**src/rtl/uart_cmd_pkg.sv**
```systemverilog
// uart_cmd_pkg
//   Shared definitions for the UART command sequencer:
//     state_t       - frame parser / commit state encoding
//     BYTE_W        - width of every byte-wide path
//     SYNC_DEFAULT  - default frame start marker
//     ERR_CNT_MAX   - saturation value of the error counter
//     sat_inc()     - saturating increment for the error counter
package uart_cmd_pkg;

   localparam int unsigned       BYTE_W       = 8;
   localparam logic [BYTE_W-1:0] SYNC_DEFAULT = 8'hA5;
   localparam logic [BYTE_W-1:0] ERR_CNT_MAX  = 8'hFF;

   typedef enum logic [2:0] {
      HUNT,
      ADDR,
      LEN,
      PAYLOAD,
      CHECK,
      COMMIT
   } state_t;

   function automatic logic [BYTE_W-1:0] sat_inc(input logic [BYTE_W-1:0] v);
      return (v == ERR_CNT_MAX) ? v : v + 1'b1;
   endfunction

endpackage

```
**src/rtl/uart_cmd_buf.sv**
```systemverilog
// uart_cmd_buf
//   Payload buffer: DEPTH x BYTE_W register array, one synchronous write
//   port and one combinational read port. Storage has no reset; entries are
//   only read after the parser has written them for the current frame.
//   Ports:
//     CLK50MHz  in   clock
//     we        in   write enable
//     widx      in   write index
//     wdata     in   write data
//     ridx      in   read index
//     rdata     out  read data (combinational)
module uart_cmd_buf
   import uart_cmd_pkg::*;
#(
   parameter int unsigned DEPTH = 8,
   parameter int unsigned AW    = 3
)(
   input  logic              CLK50MHz,
   input  logic              we,
   input  logic [AW-1:0]     widx,
   input  logic [BYTE_W-1:0] wdata,
   input  logic [AW-1:0]     ridx,
   output logic [BYTE_W-1:0] rdata
);

   logic [BYTE_W-1:0] mem [DEPTH];

   always_ff @(posedge CLK50MHz) begin
      if (we) mem[widx] <= wdata;
   end

   assign rdata = mem[ridx];

endmodule

```
**src/rtl/uart_cmd_sequencer.sv**
```systemverilog
// uart_cmd_sequencer
//   Turns the UART receive byte stream into checked register-write bursts.
//   Frame: SYNC, addr, len (1..MAX_LEN), len payload bytes, XOR checksum of
//   addr^len^payload. The payload is buffered and replayed as a handshaked
//   write burst only when the checksum matches.
//   Optional build macro: UART_CMD_TIMEOUT_EN adds an inter-byte silence
//   timeout (TIMEOUT_CYC) that aborts a frame still being received.
//   Ports:
//     CLK50MHz   in   clock
//     RESET      in   async active-low reset
//     RX_DATA    in   received byte (valid with RX_VALID)
//     RX_VALID   in   one-cycle byte strobe
//     RX_PERR    in   parity error for the strobed byte
//     WR_EN      out  write request, held until accepted
//     WR_ADDR    out  register address (base + index, 8-bit wrap)
//     WR_DATA    out  register data
//     WR_READY   in   write accepted when WR_EN && WR_READY
//     FRAME_OK   out  pulse after last write of a good frame is accepted
//     FRAME_ERR  out  pulse on any frame abort
//     OVERRUN    out  pulse when a byte is dropped during commit
//     ERR_CNT    out  saturating count of FRAME_ERR pulses
//     BUSY       out  high whenever not hunting for sync
module uart_cmd_sequencer
   import uart_cmd_pkg::*;
#(
   parameter int unsigned       MAX_LEN   = 8,
   parameter logic [BYTE_W-1:0] SYNC_BYTE = SYNC_DEFAULT
`ifdef UART_CMD_TIMEOUT_EN
   , parameter int unsigned     TIMEOUT_CYC = 286000
`endif
)(
   input  logic              CLK50MHz,
   input  logic              RESET,
   input  logic [BYTE_W-1:0] RX_DATA,
   input  logic              RX_VALID,
   input  logic              RX_PERR,
   output logic              WR_EN,
   output logic [BYTE_W-1:0] WR_ADDR,
   output logic [BYTE_W-1:0] WR_DATA,
   input  logic              WR_READY,
   output logic              FRAME_OK,
   output logic              FRAME_ERR,
   output logic              OVERRUN,
   output logic [BYTE_W-1:0] ERR_CNT,
   output logic              BUSY
);

   // CW holds a length (0..MAX_LEN); AW addresses the buffer (0..MAX_LEN-1)
   localparam int unsigned       CW        = $clog2(MAX_LEN + 1);
   localparam int unsigned       AW        = (MAX_LEN > 1) ? $clog2(MAX_LEN) : 1;
   localparam logic [BYTE_W-1:0] MAX_LEN_B = BYTE_W'(MAX_LEN);

   state_t            state;
   logic [BYTE_W-1:0] base;
   logic [BYTE_W-1:0] csum;
   logic [CW-1:0]     len;
   logic [CW-1:0]     idx;

   logic              byte_ok;
   logic              abort;
   logic              tmo_hit;
   logic              last_acc;
   logic              buf_we;
   logic [AW-1:0]     buf_widx;
   logic [AW-1:0]     buf_ridx;
   logic [BYTE_W-1:0] buf_rdata;

   assign byte_ok  = RX_VALID && !RX_PERR;
   assign last_acc = (idx == len - 1'b1);
   assign BUSY     = (state != HUNT);

   assign buf_we   = (state == PAYLOAD) && byte_ok;
   assign buf_widx = idx[AW-1:0];
   // Read one entry ahead during commit so the next WR_DATA is ready at the
   // accept edge; outside commit, entry 0 is presented for the first write.
   assign buf_ridx = (state == COMMIT) ? AW'(idx + 1'b1) : '0;

   uart_cmd_buf #(
      .DEPTH (MAX_LEN),
      .AW    (AW)
   ) u_buf (
      .CLK50MHz (CLK50MHz),
      .we       (buf_we),
      .widx     (buf_widx),
      .wdata    (RX_DATA),
      .ridx     (buf_ridx),
      .rdata    (buf_rdata)
   );

`ifdef UART_CMD_TIMEOUT_EN
   localparam int unsigned TW = $clog2(TIMEOUT_CYC + 1);

   logic [TW-1:0] tcnt;
   logic          counting;

   assign counting = state inside {ADDR, LEN, PAYLOAD, CHECK};
   assign tmo_hit  = counting && !RX_VALID && (tcnt == TW'(TIMEOUT_CYC - 1));

   always_ff @(posedge CLK50MHz or negedge RESET) begin
      if (!RESET)                             tcnt <= '0;
      else if (RX_VALID || !counting || tmo_hit) tcnt <= '0;
      else                                    tcnt <= tcnt + 1'b1;
   end
`else
   assign tmo_hit = 1'b0;
`endif

   // Abort sources: parity error mid-frame, bad length, checksum mismatch,
   // silence timeout. None of them can fire in HUNT or COMMIT.
   always_comb begin
      abort = 1'b0;
      if (RX_VALID && RX_PERR && (state inside {ADDR, LEN, PAYLOAD, CHECK}))
         abort = 1'b1;
      else if (byte_ok) begin
         case (state)
            LEN:     abort = (RX_DATA == '0) || (RX_DATA > MAX_LEN_B);
            CHECK:   abort = (RX_DATA != csum);
            default: abort = 1'b0;
         endcase
      end
      if (tmo_hit) abort = 1'b1;
   end

   always_ff @(posedge CLK50MHz or negedge RESET) begin
      if (!RESET) begin
         state     <= HUNT;
         base      <= '0;
         csum      <= '0;
         len       <= '0;
         idx       <= '0;
         WR_EN     <= 1'b0;
         WR_ADDR   <= '0;
         WR_DATA   <= '0;
         FRAME_OK  <= 1'b0;
         FRAME_ERR <= 1'b0;
         OVERRUN   <= 1'b0;
         ERR_CNT   <= '0;
      end else begin
         FRAME_OK  <= 1'b0;
         FRAME_ERR <= 1'b0;
         OVERRUN   <= 1'b0;
         if (abort) begin
            state     <= HUNT;
            idx       <= '0;
            FRAME_ERR <= 1'b1;
            ERR_CNT   <= sat_inc(ERR_CNT);
         end else begin
            case (state)
               HUNT: begin
                  if (byte_ok && RX_DATA == SYNC_BYTE) state <= ADDR;
               end
               ADDR: begin
                  if (byte_ok) begin
                     base  <= RX_DATA;
                     csum  <= RX_DATA;
                     state <= LEN;
                  end
               end
               LEN: begin
                  if (byte_ok) begin
                     len   <= CW'(RX_DATA);
                     csum  <= csum ^ RX_DATA;
                     idx   <= '0;
                     state <= PAYLOAD;
                  end
               end
               PAYLOAD: begin
                  if (byte_ok) begin
                     csum <= csum ^ RX_DATA;
                     idx  <= idx + 1'b1;
                     if (idx + 1'b1 == len) state <= CHECK;
                  end
               end
               CHECK: begin
                  if (byte_ok) begin
                     state   <= COMMIT;
                     idx     <= '0;
                     WR_EN   <= 1'b1;
                     WR_ADDR <= base;
                     WR_DATA <= buf_rdata;
                  end
               end
               COMMIT: begin
                  // Bytes arriving now cannot be buffered; drop and flag.
                  if (RX_VALID) OVERRUN <= 1'b1;
                  if (WR_READY) begin
                     if (last_acc) begin
                        WR_EN    <= 1'b0;
                        FRAME_OK <= 1'b1;
                        idx      <= '0;
                        state    <= HUNT;
                     end else begin
                        idx     <= idx + 1'b1;
                        WR_ADDR <= WR_ADDR + 1'b1;
                        WR_DATA <= buf_rdata;
                     end
                  end
               end
               default: state <= HUNT;
            endcase
         end
      end
   end

endmodule

```
**config.mk**
```make
export PLATFORM = asap7
export DESIGN_NAME = uart_cmd_sequencer
export DESIGN_NICKNAME = d
export VERILOG_FILES = /design/src/rtl/uart_cmd_pkg.sv /design/src/rtl/uart_cmd_buf.sv /design/src/rtl/uart_cmd_sequencer.sv
export SDC_FILE = /design/constraint.sdc
export NUM_CORES = 1
export LEC_CHECK = 0
export ABC_AREA = 1
export BUFFER_PORTS_ARGS = -buffer_cell BUFx3_ASAP7_75t_R
export CORE_MARGIN = 1
export CORE_UTILIZATION = 55
export CORNER = BC
export CTS_CLUSTER_DIAMETER = 30
export CTS_CLUSTER_SIZE = 40
export DETAILED_ROUTE_END_ITERATION = 6
export PLACE_DENSITY = 0.76
export SLEW_MARGIN = 10
export SYNTH_ARGS = -nofsm -noshare
export SYNTH_HDL_FRONTEND = slang
export SYNTH_SLANG_ARGS = --single-unit
```
**constraint.sdc**
```tcl
# times in ps, capacitances in fF
create_clock -name CLK50MHz -period 360 [get_ports CLK50MHz]
set_clock_uncertainty 10 [all_clocks]
set_input_delay 72 -clock CLK50MHz [delete_from_list [all_inputs] [get_ports CLK50MHz]]
set_output_delay 72 -clock CLK50MHz [all_outputs]
set_load 0.5 [all_outputs]
```
==> qor.csv, run 1 <==
metric,value,unit
status,"finished, final reports clean",
grt_usage,0.0955,
syn-cell-area,100,sq um
postCtsSetupBuffers,0,
drive_above_1_share,0.203,
worst_pin_slew,129,ps
reg2reg_slack,49,ps
maxCapViolations,0,
drt_iter0_markers,154,
postRouteAntennaNets,0,
grt_pass1_wl,2970,microns
hold_violations,0,
nNetsFinal,833,
die_h,15.5,microns
postCtsHoldBufs,0,
max-slew-margin-rel,0.596,
fin_crit_sh,0.863,
via_count,6564,
worstPathMaxFanout,32,
die_w,15.5,microns
clk_latency,63,ps
slew_violations,0,
grt_start_max_net_pins,56,
setup_viol,0,
fin_tns_setup,0,ps
h-tree-depth,4,
top_layer,M5,
tritoncts,built,
wl_per_cell,2.00,microns
boundaryPins,42,
worstSetupEndpointType,flip-flop,
routed_via_density,7.05,
wl_m3,913,microns
critPathRequiredTime,397,ps
first_pass_iters,4,
reg2reg_to,WR_DATA[4],
power.density,24000,mW/mm^2
syn_avg_cell_area,0.133,sq um
ctsResizeCount,0,
area_delta_synth_final,11.0,%
hp-class,in2async,
wl_m4,171,microns
numCtsBuffers,17,
fmax,3.22,GHz
syn_inst,750,
drt-m2-wl,737,microns
vdd_ir_drop_max,0.00641,V
yosysSeqAreaShare,0.395,
placedCellCount,899,
worstReg2RegStart,state[1],
ys_seq_elements,119,
first_global_vias,6018,
period_needed,311,ps
hpwl,1300,microns
cts.clk_slew.worst_paths,12,ps
cts.sinks,119,
port_buffers,41,
antenna_cells,0,
layout.cells.non_filler,931,
fillers,915,
grt_remaining_overflow,0,
drc,0,
leakagePower,62.4,nW
rows,49,
rsz0062_at_grt,false,
synth_cell_types,34,
wl,1860,microns
coreArea,178,sq um
reg2reg_depth,11,
yosysWarnings,1,
die_area,240,sq um
crit_arrival,347,ps
clockRootBuffer,BUFx4,
startpoint_type,flip-flop,
clk_path_buf_depth,2,
start_util,0.562,
critical_path_class,reg2reg,
gp_congestion,0.559,
## registers in the layout (all words and copies together), names as in the netlist
register	cells
ERR_CNT	8
FRAME_ERR	1
FRAME_OK	1
OVERRUN	1
WR_ADDR	8
WR_DATA	8
WR_EN	1
base	8
csum	8
idx	4
len	4
state	3
u_buf.mem	64
## how the worst max path moves through the flow
stage | start | end | slack [ps]
floorplan | RX_DATA[3] | ERR_CNT[0] | 98
global placement | RX_DATA[0] | ERR_CNT[0] | 58
detailed placement | RX_DATA[0] | ERR_CNT[0] | 54
CTS | state[1] | WR_DATA[4] | 59
global route | state[1] | WR_DATA[2] | 40
finish | state[1] | WR_DATA[4] | 49
## layout by cell type (no fill, tap or decap)
cell and instances:
NOR3x1 2, AOI211x1 2, NAND3x2 1, XOR2x1 1
BUFx24 1, CKINVDCx6p67 2, NAND2x1 90, INVx2 7
INVx1 49, INVx3 4, OAI21x1 57, XOR2x2 22
OR2x2 1, AO32x1 1, BUFx10 16, AND2x2 14
NAND3x1 6, AND3x1 14, CKINVDCx5p33 3, BUFx4 1
NOR2x1 98, BUFx2 1, NOR2x2 6, XNOR2x2 10
INVx5 5, OR4x1 9, INVx4 2, DFFASRHQNx1 55
AO21x2 1, AND4x1 2, BUFx3 47, NAND2x2 4
DFFHQNx1 64, OA21x2 21, OAI22x1 1, TIEHIx1 55
AOI21x1 43, AO21x1 115
## critical path, stage by stage (launching register included)
cell	delay [ps]
DFFASRHQNx1	60
INVx2	21
NOR2x2	16
NAND2x2	32
NOR2x2	15
BUFx3	38
AO21x1	28
AOI21x1	11
OAI21x1	10
NAND2x1	15
NAND2x1	10
NAND2x1	11
## cells in the mapped netlist, drive strengths merged
| cell | n | share of area |
|---|---|---|
| AO21 | 116 | 0.10 |
| NOR2 | 104 | 0.095 |
| NAND2 | 94 | 0.085 |
| DFFHQN | 64 | 0.19 |
| INV | 59 | 0.028 |
| OAI21 | 57 | 0.067 |
| DFFASRHQN | 55 | 0.21 |
| BUF | 50 | 0.046 |
| AOI21 | 43 | 0.050 |
| XOR2 | 23 | 0.037 |
| OA21 | 21 | 0.021 |
| AND2 | 14 | 0.012 |
| AND3 | 14 | 0.012 |
| XNOR2 | 10 | 0.016 |
| OR4 | 9 | 0.0092 |
| NAND3 | 7 | 0.013 |
| AND4 | 2 | 0.0020 |
| AOI211 | 2 | 0.0035 |
| NOR3 | 2 | 0.0032 |
| AO32 | 1 | 0.0012 |
| OAI22 | 1 | 0.0015 |
| OR2 | 1 | 0.00088 |
| TIEHI | 1 | 0.00044 |
## logic make-up (layout without fill, tap and decap cells)
logic type | Yosys count | in the layout | share of synthesized area
buffers and inverters | 109 | 138 | 0.0739
AO/OA/AOI/OAI | 241 | 241 | 0.246
other | 1 | 55 | 0.000438
XOR/XNOR | 33 | 33 | 0.0531
flip-flops | 119 | 119 | 0.395
AND/OR/NAND/NOR | 247 | 247 | 0.231
## routing by layer
metal / track usage / vias to the layer above
M2: 0.224 / 3644
M3: 0.191 / 356
M4: 0.0284 / 39
M6: 0 / 0
M5: 0.0233 / 0
M1: - / 2525
M7: 0 / -
## area by class of cell
| cell class | count | area, sq um | area share |
|---|---|---|---|
| tap | 98 | 2.86 | 0.0257 |
| clock inverter | 13 | 2.39 | 0.0215 |
| sequential | 119 | 39.5 | 0.356 |
| clock buffer | 19 | 3.88 | 0.0349 |
| multi-input combinational | 521 | 53.0 | 0.478 |
| inverter | 59 | 2.80 | 0.0252 |
| tie | 55 | 2.41 | 0.0217 |
| timing repair buffer | 47 | 4.11 | 0.0370 |
## where the power goes
part	switching (W)	internal [W]
clock	0.000252	0.000331
combinational	0.000580	0.000552
sequential	0.000171	0.000782
## stage by stage
stage	power [W]	hold WS, ps	setup slack, ps	utilization	area, sq um
5_1_grt	0.00275	21.5	39.5	0.624	111
6_report	0.00267	20.1	49.2	0.624	111
3_3_place_gp	0.00208	32.0	57.5	0.589	105
3_5_place_dp	0.00210	32.7	54.3	0.589	105
2_1_floorplan	0.00194	25.2	97.8	-	102
4_1_cts	0.00267	20.8	59.2	0.624	111
No activity file was read; power rests on OpenSTA's default activity.
==> run 2, diff against run 1 <==
--- a/config.mk
+++ b/config.mk
@@ -14,6 +14,7 @@
 export CTS_CLUSTER_SIZE = 40
 export DETAILED_ROUTE_END_ITERATION = 6
 export PLACE_DENSITY = 0.76
+export SKIP_CTS_REPAIR_TIMING = 1
 export SLEW_MARGIN = 10
 export SYNTH_ARGS = -nofsm -noshare
 export SYNTH_HDL_FRONTEND = slang
==> constraint.sdc (replaced) <==
# times in ps, capacitances in fF
create_clock -name CLK50MHz -period 310 [get_ports CLK50MHz]
set_clock_uncertainty 10 [all_clocks]
set_input_delay 62 -clock CLK50MHz [delete_from_list [all_inputs] [get_ports CLK50MHz]]
set_output_delay 62 -clock CLK50MHz [all_outputs]
set_load 0.5 [all_outputs]
==> run 2 against run 1 <==
  * Fmax grew 8.9%
  * Non-clock buffer count grew 18
  * Global-route usage shrank 0.099 points
  * First-iteration DRC count grew 18%
  * Cell area grew 1.1%
  * Setup slack lost 25 ps
  * Critical endpoint unchanged
==> qor.csv, run 2 (synthesis results as in run 1) <==
metric,value,unit
status,"finished, final reports clean",
die_w,15.5,microns
layout_common_cells,"AO21x1, NOR2x1, NAND2x1, BUFx3, DFFHQNx1",
critPathRequiredTime,346,ps
fillers,897,
nNetsFinal,851,
drive_above_1_share,0.220,
regArea,39.5,sq um
coreArea,178,sq um
fin_tns_setup,0,ps
max-slew-margin-rel,0.563,
top_register,u_buf.mem,
wl_per_cell,1.87,microns
clockRootBuffer,BUFx4,
largest_reg_flops,64,
cts.sinks,119,
startpoint_type,flip-flop,
via_count,6541,
first_pass_iters,4,
vdd_ir_drop_max,0.00678,V
boundaryPins,42,
grt_remaining_overflow,0,
grt_pass1_wl,2960,microns
first_global_vias,6143,
fin_crit_sh,0.921,
drc,0,
critical_path_class,reg2reg,
crit_arrival,321,ps
clk_path_buf_depth,2,
hpwl,1260,microns
clk_latency,63,ps
pwr-share-clk,0.237,
port_buffers,41,
multiInputGateArea,53.0,sq um
h-tree-depth,4,
worstSetupEndpointType,flip-flop,
numCtsBuffers,17,
fmax,3.50,GHz
slowest_stage,DFFASRHQNx1,
leakagePower,65.0,nW
hp-class,in2async,
gp_congestion,0.579,
critPathMostFrequentCell,NAND2x1,
start_util,0.562,
grt_usage,0.0945,
die_h,15.5,microns
dp_slack,26.8,ps
slowest_delay,73,ps
hold_violations,0,
rows,49,
grt_start_max_net_pins,56,
worstPathMaxFanout,32,
cts.clk_slew.worst_paths,11,ps
tritoncts,built,
power_frac_seq,0.346,
hold_slack,7.38,ps
die_area,240,sq um
drt_iter0_markers,181,
setup_slack,24.6,ps
period_needed,285,ps
combPwrFrac,0.417,
intPower,0.00205,W
postRouteAntennaNets,0,
switching_power,0.00112,W
maxCapViolations,0,
routed_via_density,6.89,
power.density,28300,mW/mm^2
slew_violations,0,
setup_viol,0,
antenna_cells,0,
rsz0062_at_grt,false,
placed_cell_area,106,sq um
crit_path_cell_trace,"INVx1, NOR2x2, BUFx3, AO21x1, AOI21x1, OAI21x1, NAND2x1, NAND2x1, NAND2x1",
wl,1780,microns
area_delta_synth_final,12.2,%
design_area,112,sq um
worst_pin_slew,140,ps
mostFrequentLayoutCell,AO21x1,
switching_share,0.354,
run 2: cell count changes in the layout (fill, tap and decap cells not counted):
cell / change
CKINVDCx6p67: -2
BUFx2: +1
CKINVDCx5p33: -3
INVx6: +1
BUFx24: +2
BUFx3: +18
INVx5: -3
BUFx12: +1
INVx2: +1
BUFx4f: +2
run 2: path summary, 6_finish.rpt:
check	startpoint	end	slack [ps]	depth (start not counted)
max in group asynchronous	RESET	WR_DATA[6]	244	1
max	idx[0]	WR_DATA[4]	25	9
max reg2reg	idx[0]	WR_DATA[4]	25	9
min	RESET	ERR_CNT[0]	7	1
min in group CLK50MHz	RX_DATA[5]	u_buf.mem[0][5]	10	2
min reg2reg	base[7]	base[7]	33	1
run 2: worst max-delay path, delay by kind of cell, from the launching register on:
| family | cells | cell delay, ps |
|---|---|---|
| flops | 1 | 73 |
| buf+inv | 2 | 71 |
| compound gates | 3 | 50 |
| simple gates | 4 | 50 |
run 2: power groups by stage:
stage          clock [W]  combinational, W  sequential (W)
3_5_place_dp           0           0.00132         0.00111
5_1_grt         0.000776           0.00139         0.00111
6_report        0.000751           0.00132         0.00110
2_1_floorplan          0           0.00117         0.00108
4_1_cts         0.000758           0.00133         0.00110
3_3_place_gp           0           0.00131         0.00111
run 2: layer usage:
layer  track usage  routed length (microns)
M4          0.0313                      164
M7               0                        0
M5          0.0218                       29
M2           0.223                      715
M6               0                        0
M3           0.186                      869
run 2: final cells by class:
type                       count  area share
clock buffer                  25      0.0472
clock inverter                 7     0.00533
inverter                      59      0.0250
multi-input combinational    521       0.473
sequential                   119       0.352
tap                           98      0.0255
tie                           55      0.0214
timing repair buffer          65      0.0507
run 2: metrics by stage:
step | power (W) | util | instances
final | 0.00317 | 0.631 | 949
after global routing | 0.00328 | 0.631 | 949
after CTS | 0.00318 | 0.631 | 949
after detailed placement | 0.00244 | 0.597 | 917
after global placement | 0.00242 | 0.597 | 917
after floorplan | 0.00225 | - | 804
==> run 3, diff against run 2 <==
--- a/config.mk
+++ b/config.mk
@@ -18,4 +18,6 @@
 export SLEW_MARGIN = 10
 export SYNTH_ARGS = -nofsm -noshare
 export SYNTH_HDL_FRONTEND = slang
+export SYNTH_HIERARCHICAL = 1
+export SYNTH_MINIMUM_KEEP_SIZE = 0
 export SYNTH_SLANG_ARGS = --single-unit
==> run 3 against run 2 <==
  * The flow now finishes with violations (negative hold slack)
  * Sequential power is 11% lower
  * Cell area is 5.2% higher
  * Setup slack worse by 4.4 ps
  * Wire length is 8.1% higher
  * Flip-flop and latch count stayed put
  * Via count is 5.2% higher
==> qor.csv, run 3 <==
metric,value,unit
grt_usage,0.0982,
syn_avg_cell_area,0.129,sq um
start_util,0.556,
grt_remaining_overflow,0,
synth_area_leader_cell,DFFASRHQNx1,
worstPathMaxFanout,32,
hold_slack,-0.442,ps
clockRootBuffer,BUFx4,
numCtsBuffers,17,
largest_reg_flops,64,
synthDominantCellAreaShare,0.197,
via_count,6882,
period_needed,290,ps
nNetsFinal,930,
async_flop_share,0.462,
cts.sinks,119,
drt_iter0_markers,83,
h-tree-depth,4,
synth_commonest_cells,"NAND2x1, OAI21x1, INVx1, NOR2x1, DFFHQNx1",
multiInputGateArea,57.0,sq um
routed_via_density,6.67,
worstSetupEndpointType,flip-flop,
gp_congestion,0.573,
mostFrequentLayoutCell,NAND2x1,
max-slew-margin-rel,0.458,
wl_per_cell,1.86,microns
vdd_ir_drop_max,0.00622,V
status,"complete, but fails checks",
hold_violations,1,
crit_arrival,326,ps
tritoncts,built,
area_delta_synth_final,11.5,%
violations,negative hold slack,
reg2reg_depth,12,
maxCapViolations,0,
slew_violations,0,
power.density,25500,mW/mm^2
fmax,3.45,GHz
rows,51,
regArea,39.5,sq um
hp-class,in2async,
die_area,252,sq um
placedCellCount,1000,
die_w,15.9,microns
grt_pass1_wl,3110,microns
ys_seq_elements,119,
postRouteAntennaNets,0,
setup_slack,20.2,ps
dp_slack,26.0,ps
clk_latency,64,ps
synthFlopType,DFFHQNx1,
layout.cells.non_filler,1032,
critical_path_class,reg2reg,
first_pass_iters,3,
rsz0062_at_grt,false,
slowest_delay,63,ps
drc,0,
fin_crit_sh,0.935,
synth_cell_types,36,
setup_viol,0,
critPathRequiredTime,346,ps
startpoint_type,flip-flop,
die_h,15.9,microns
leakagePower,69.4,nW
finalPower,0.00301,W
worst_pin_slew,173,ps
crit_path_cell_trace,"INVx4, NAND2x2, NOR2x1, AND2x2, INVx1, BUFx6f, OAI21x1, NOR2x1, OAI21x1, NAND2x1, INVx1, OAI21x1",
yosysSeqAreaShare,0.373,
drive_above_1_share,0.244,
first_global_vias,6273,
layout_common_cells,"NAND2x1, OAI21x1, INVx1, NOR2x1, DFFHQNx1",
port_buffers,41,
fin_tns_setup,0,ps
coreArea,190,sq um
synthTopCellsByArea,"DFFASRHQNx1, DFFHQNx1, OAI21x1",
hpwl,1430,microns
fillers,1014,
wl,1920,microns
grt_start_max_net_pins,56,
boundaryPins,42,
top_register,u_buf/mem,
antenna_cells,0,
yosysMostFrequentCell,NAND2x1,
critPathMostFrequentCell,OAI21x1,
syn_inst,820,
slowest_stage,DFFASRHQNx1,
cts.clk_slew.worst_paths,11,ps
yosysWarnings,33,
clk_path_buf_depth,2,
syn-cell-area,106,sq um
[run 3: changes by cell type after synthesis, sizes merged, moves of 18 or more]
cell	before	now
AO21	116	45
OAI21	57	128
INV	59	124
NAND2	94	147
NOR2	104	76
BUF	50	32
[run 3: power by group]
| part | switching, W | internal, W | total (W) |
|---|---|---|---|
| registers | 0.000129 | 0.000845 | 0.000974 |
| clock network | 0.000260 | 0.000408 | 0.000668 |
| logic | 0.000781 | 0.000582 | 0.00136 |
[run 3: metal layers]
metal,routed length [microns],part of all wire,GRT usage,vias to the layer above
M4,138,0.072,0.0284,44
M5,36,0.019,0.0184,0
M1,-,-,-,2719
M7,0,0,0,-
M3,984,0.51,0.203,294
M6,0,0,0,0
M2,762,0.40,0.229,3825
[run 3: cell families (layout without fill, tap and decap cells)]
group | Yosys count | after routing | synth area share
flip-flops | 119 | 119 | 0.373
XOR/XNOR | 22 | 22 | 0.0335
buffers and inverters | 156 | 212 | 0.0876
AND/OR/NAND/NOR | 280 | 280 | 0.255
other | 1 | 55 | 0.000413
AO/OA/AOI/OAI | 242 | 242 | 0.250
[run 3: cell type report]
class                      count  area share
multi-input combinational    544       0.483
sequential                   119       0.335
inverter                     124      0.0489
timing repair buffer          56      0.0440
clock buffer                  23      0.0373
tap                          102      0.0252
tie                           55      0.0204
clock inverter                 9     0.00642
[run 3: critical path: cells and delay by family, from the launching register on]
family | cells | cell delay (ps)
buffers and inverters | 4 | 54
DFF | 1 | 63
and+or+nand+nor | 5 | 82
AOI/OAI and AO/OA | 3 | 37
[run 3: worst paths after layout]
path / startpoint / end / slack, ps
setup / recovery: state[2] / WR_DATA[2] / 20
max in group asynchronous: RESET / idx[2] / 236
min in group CLK50MHz: RX_VALID / OVERRUN / 9
setup reg to reg: state[2] / WR_DATA[2] / 20
hold reg to reg: WR_EN / WR_EN / 32
hold / removal: RESET / csum[7] / -0.4
[run 3: stage by stage]
stage	cell area (sq um)	util
after global placement	113	0.593
after CTS	118	0.620
after detailed placement	113	0.593
after floorplan	108	-
final	118	0.620
after global routing	118	0.620
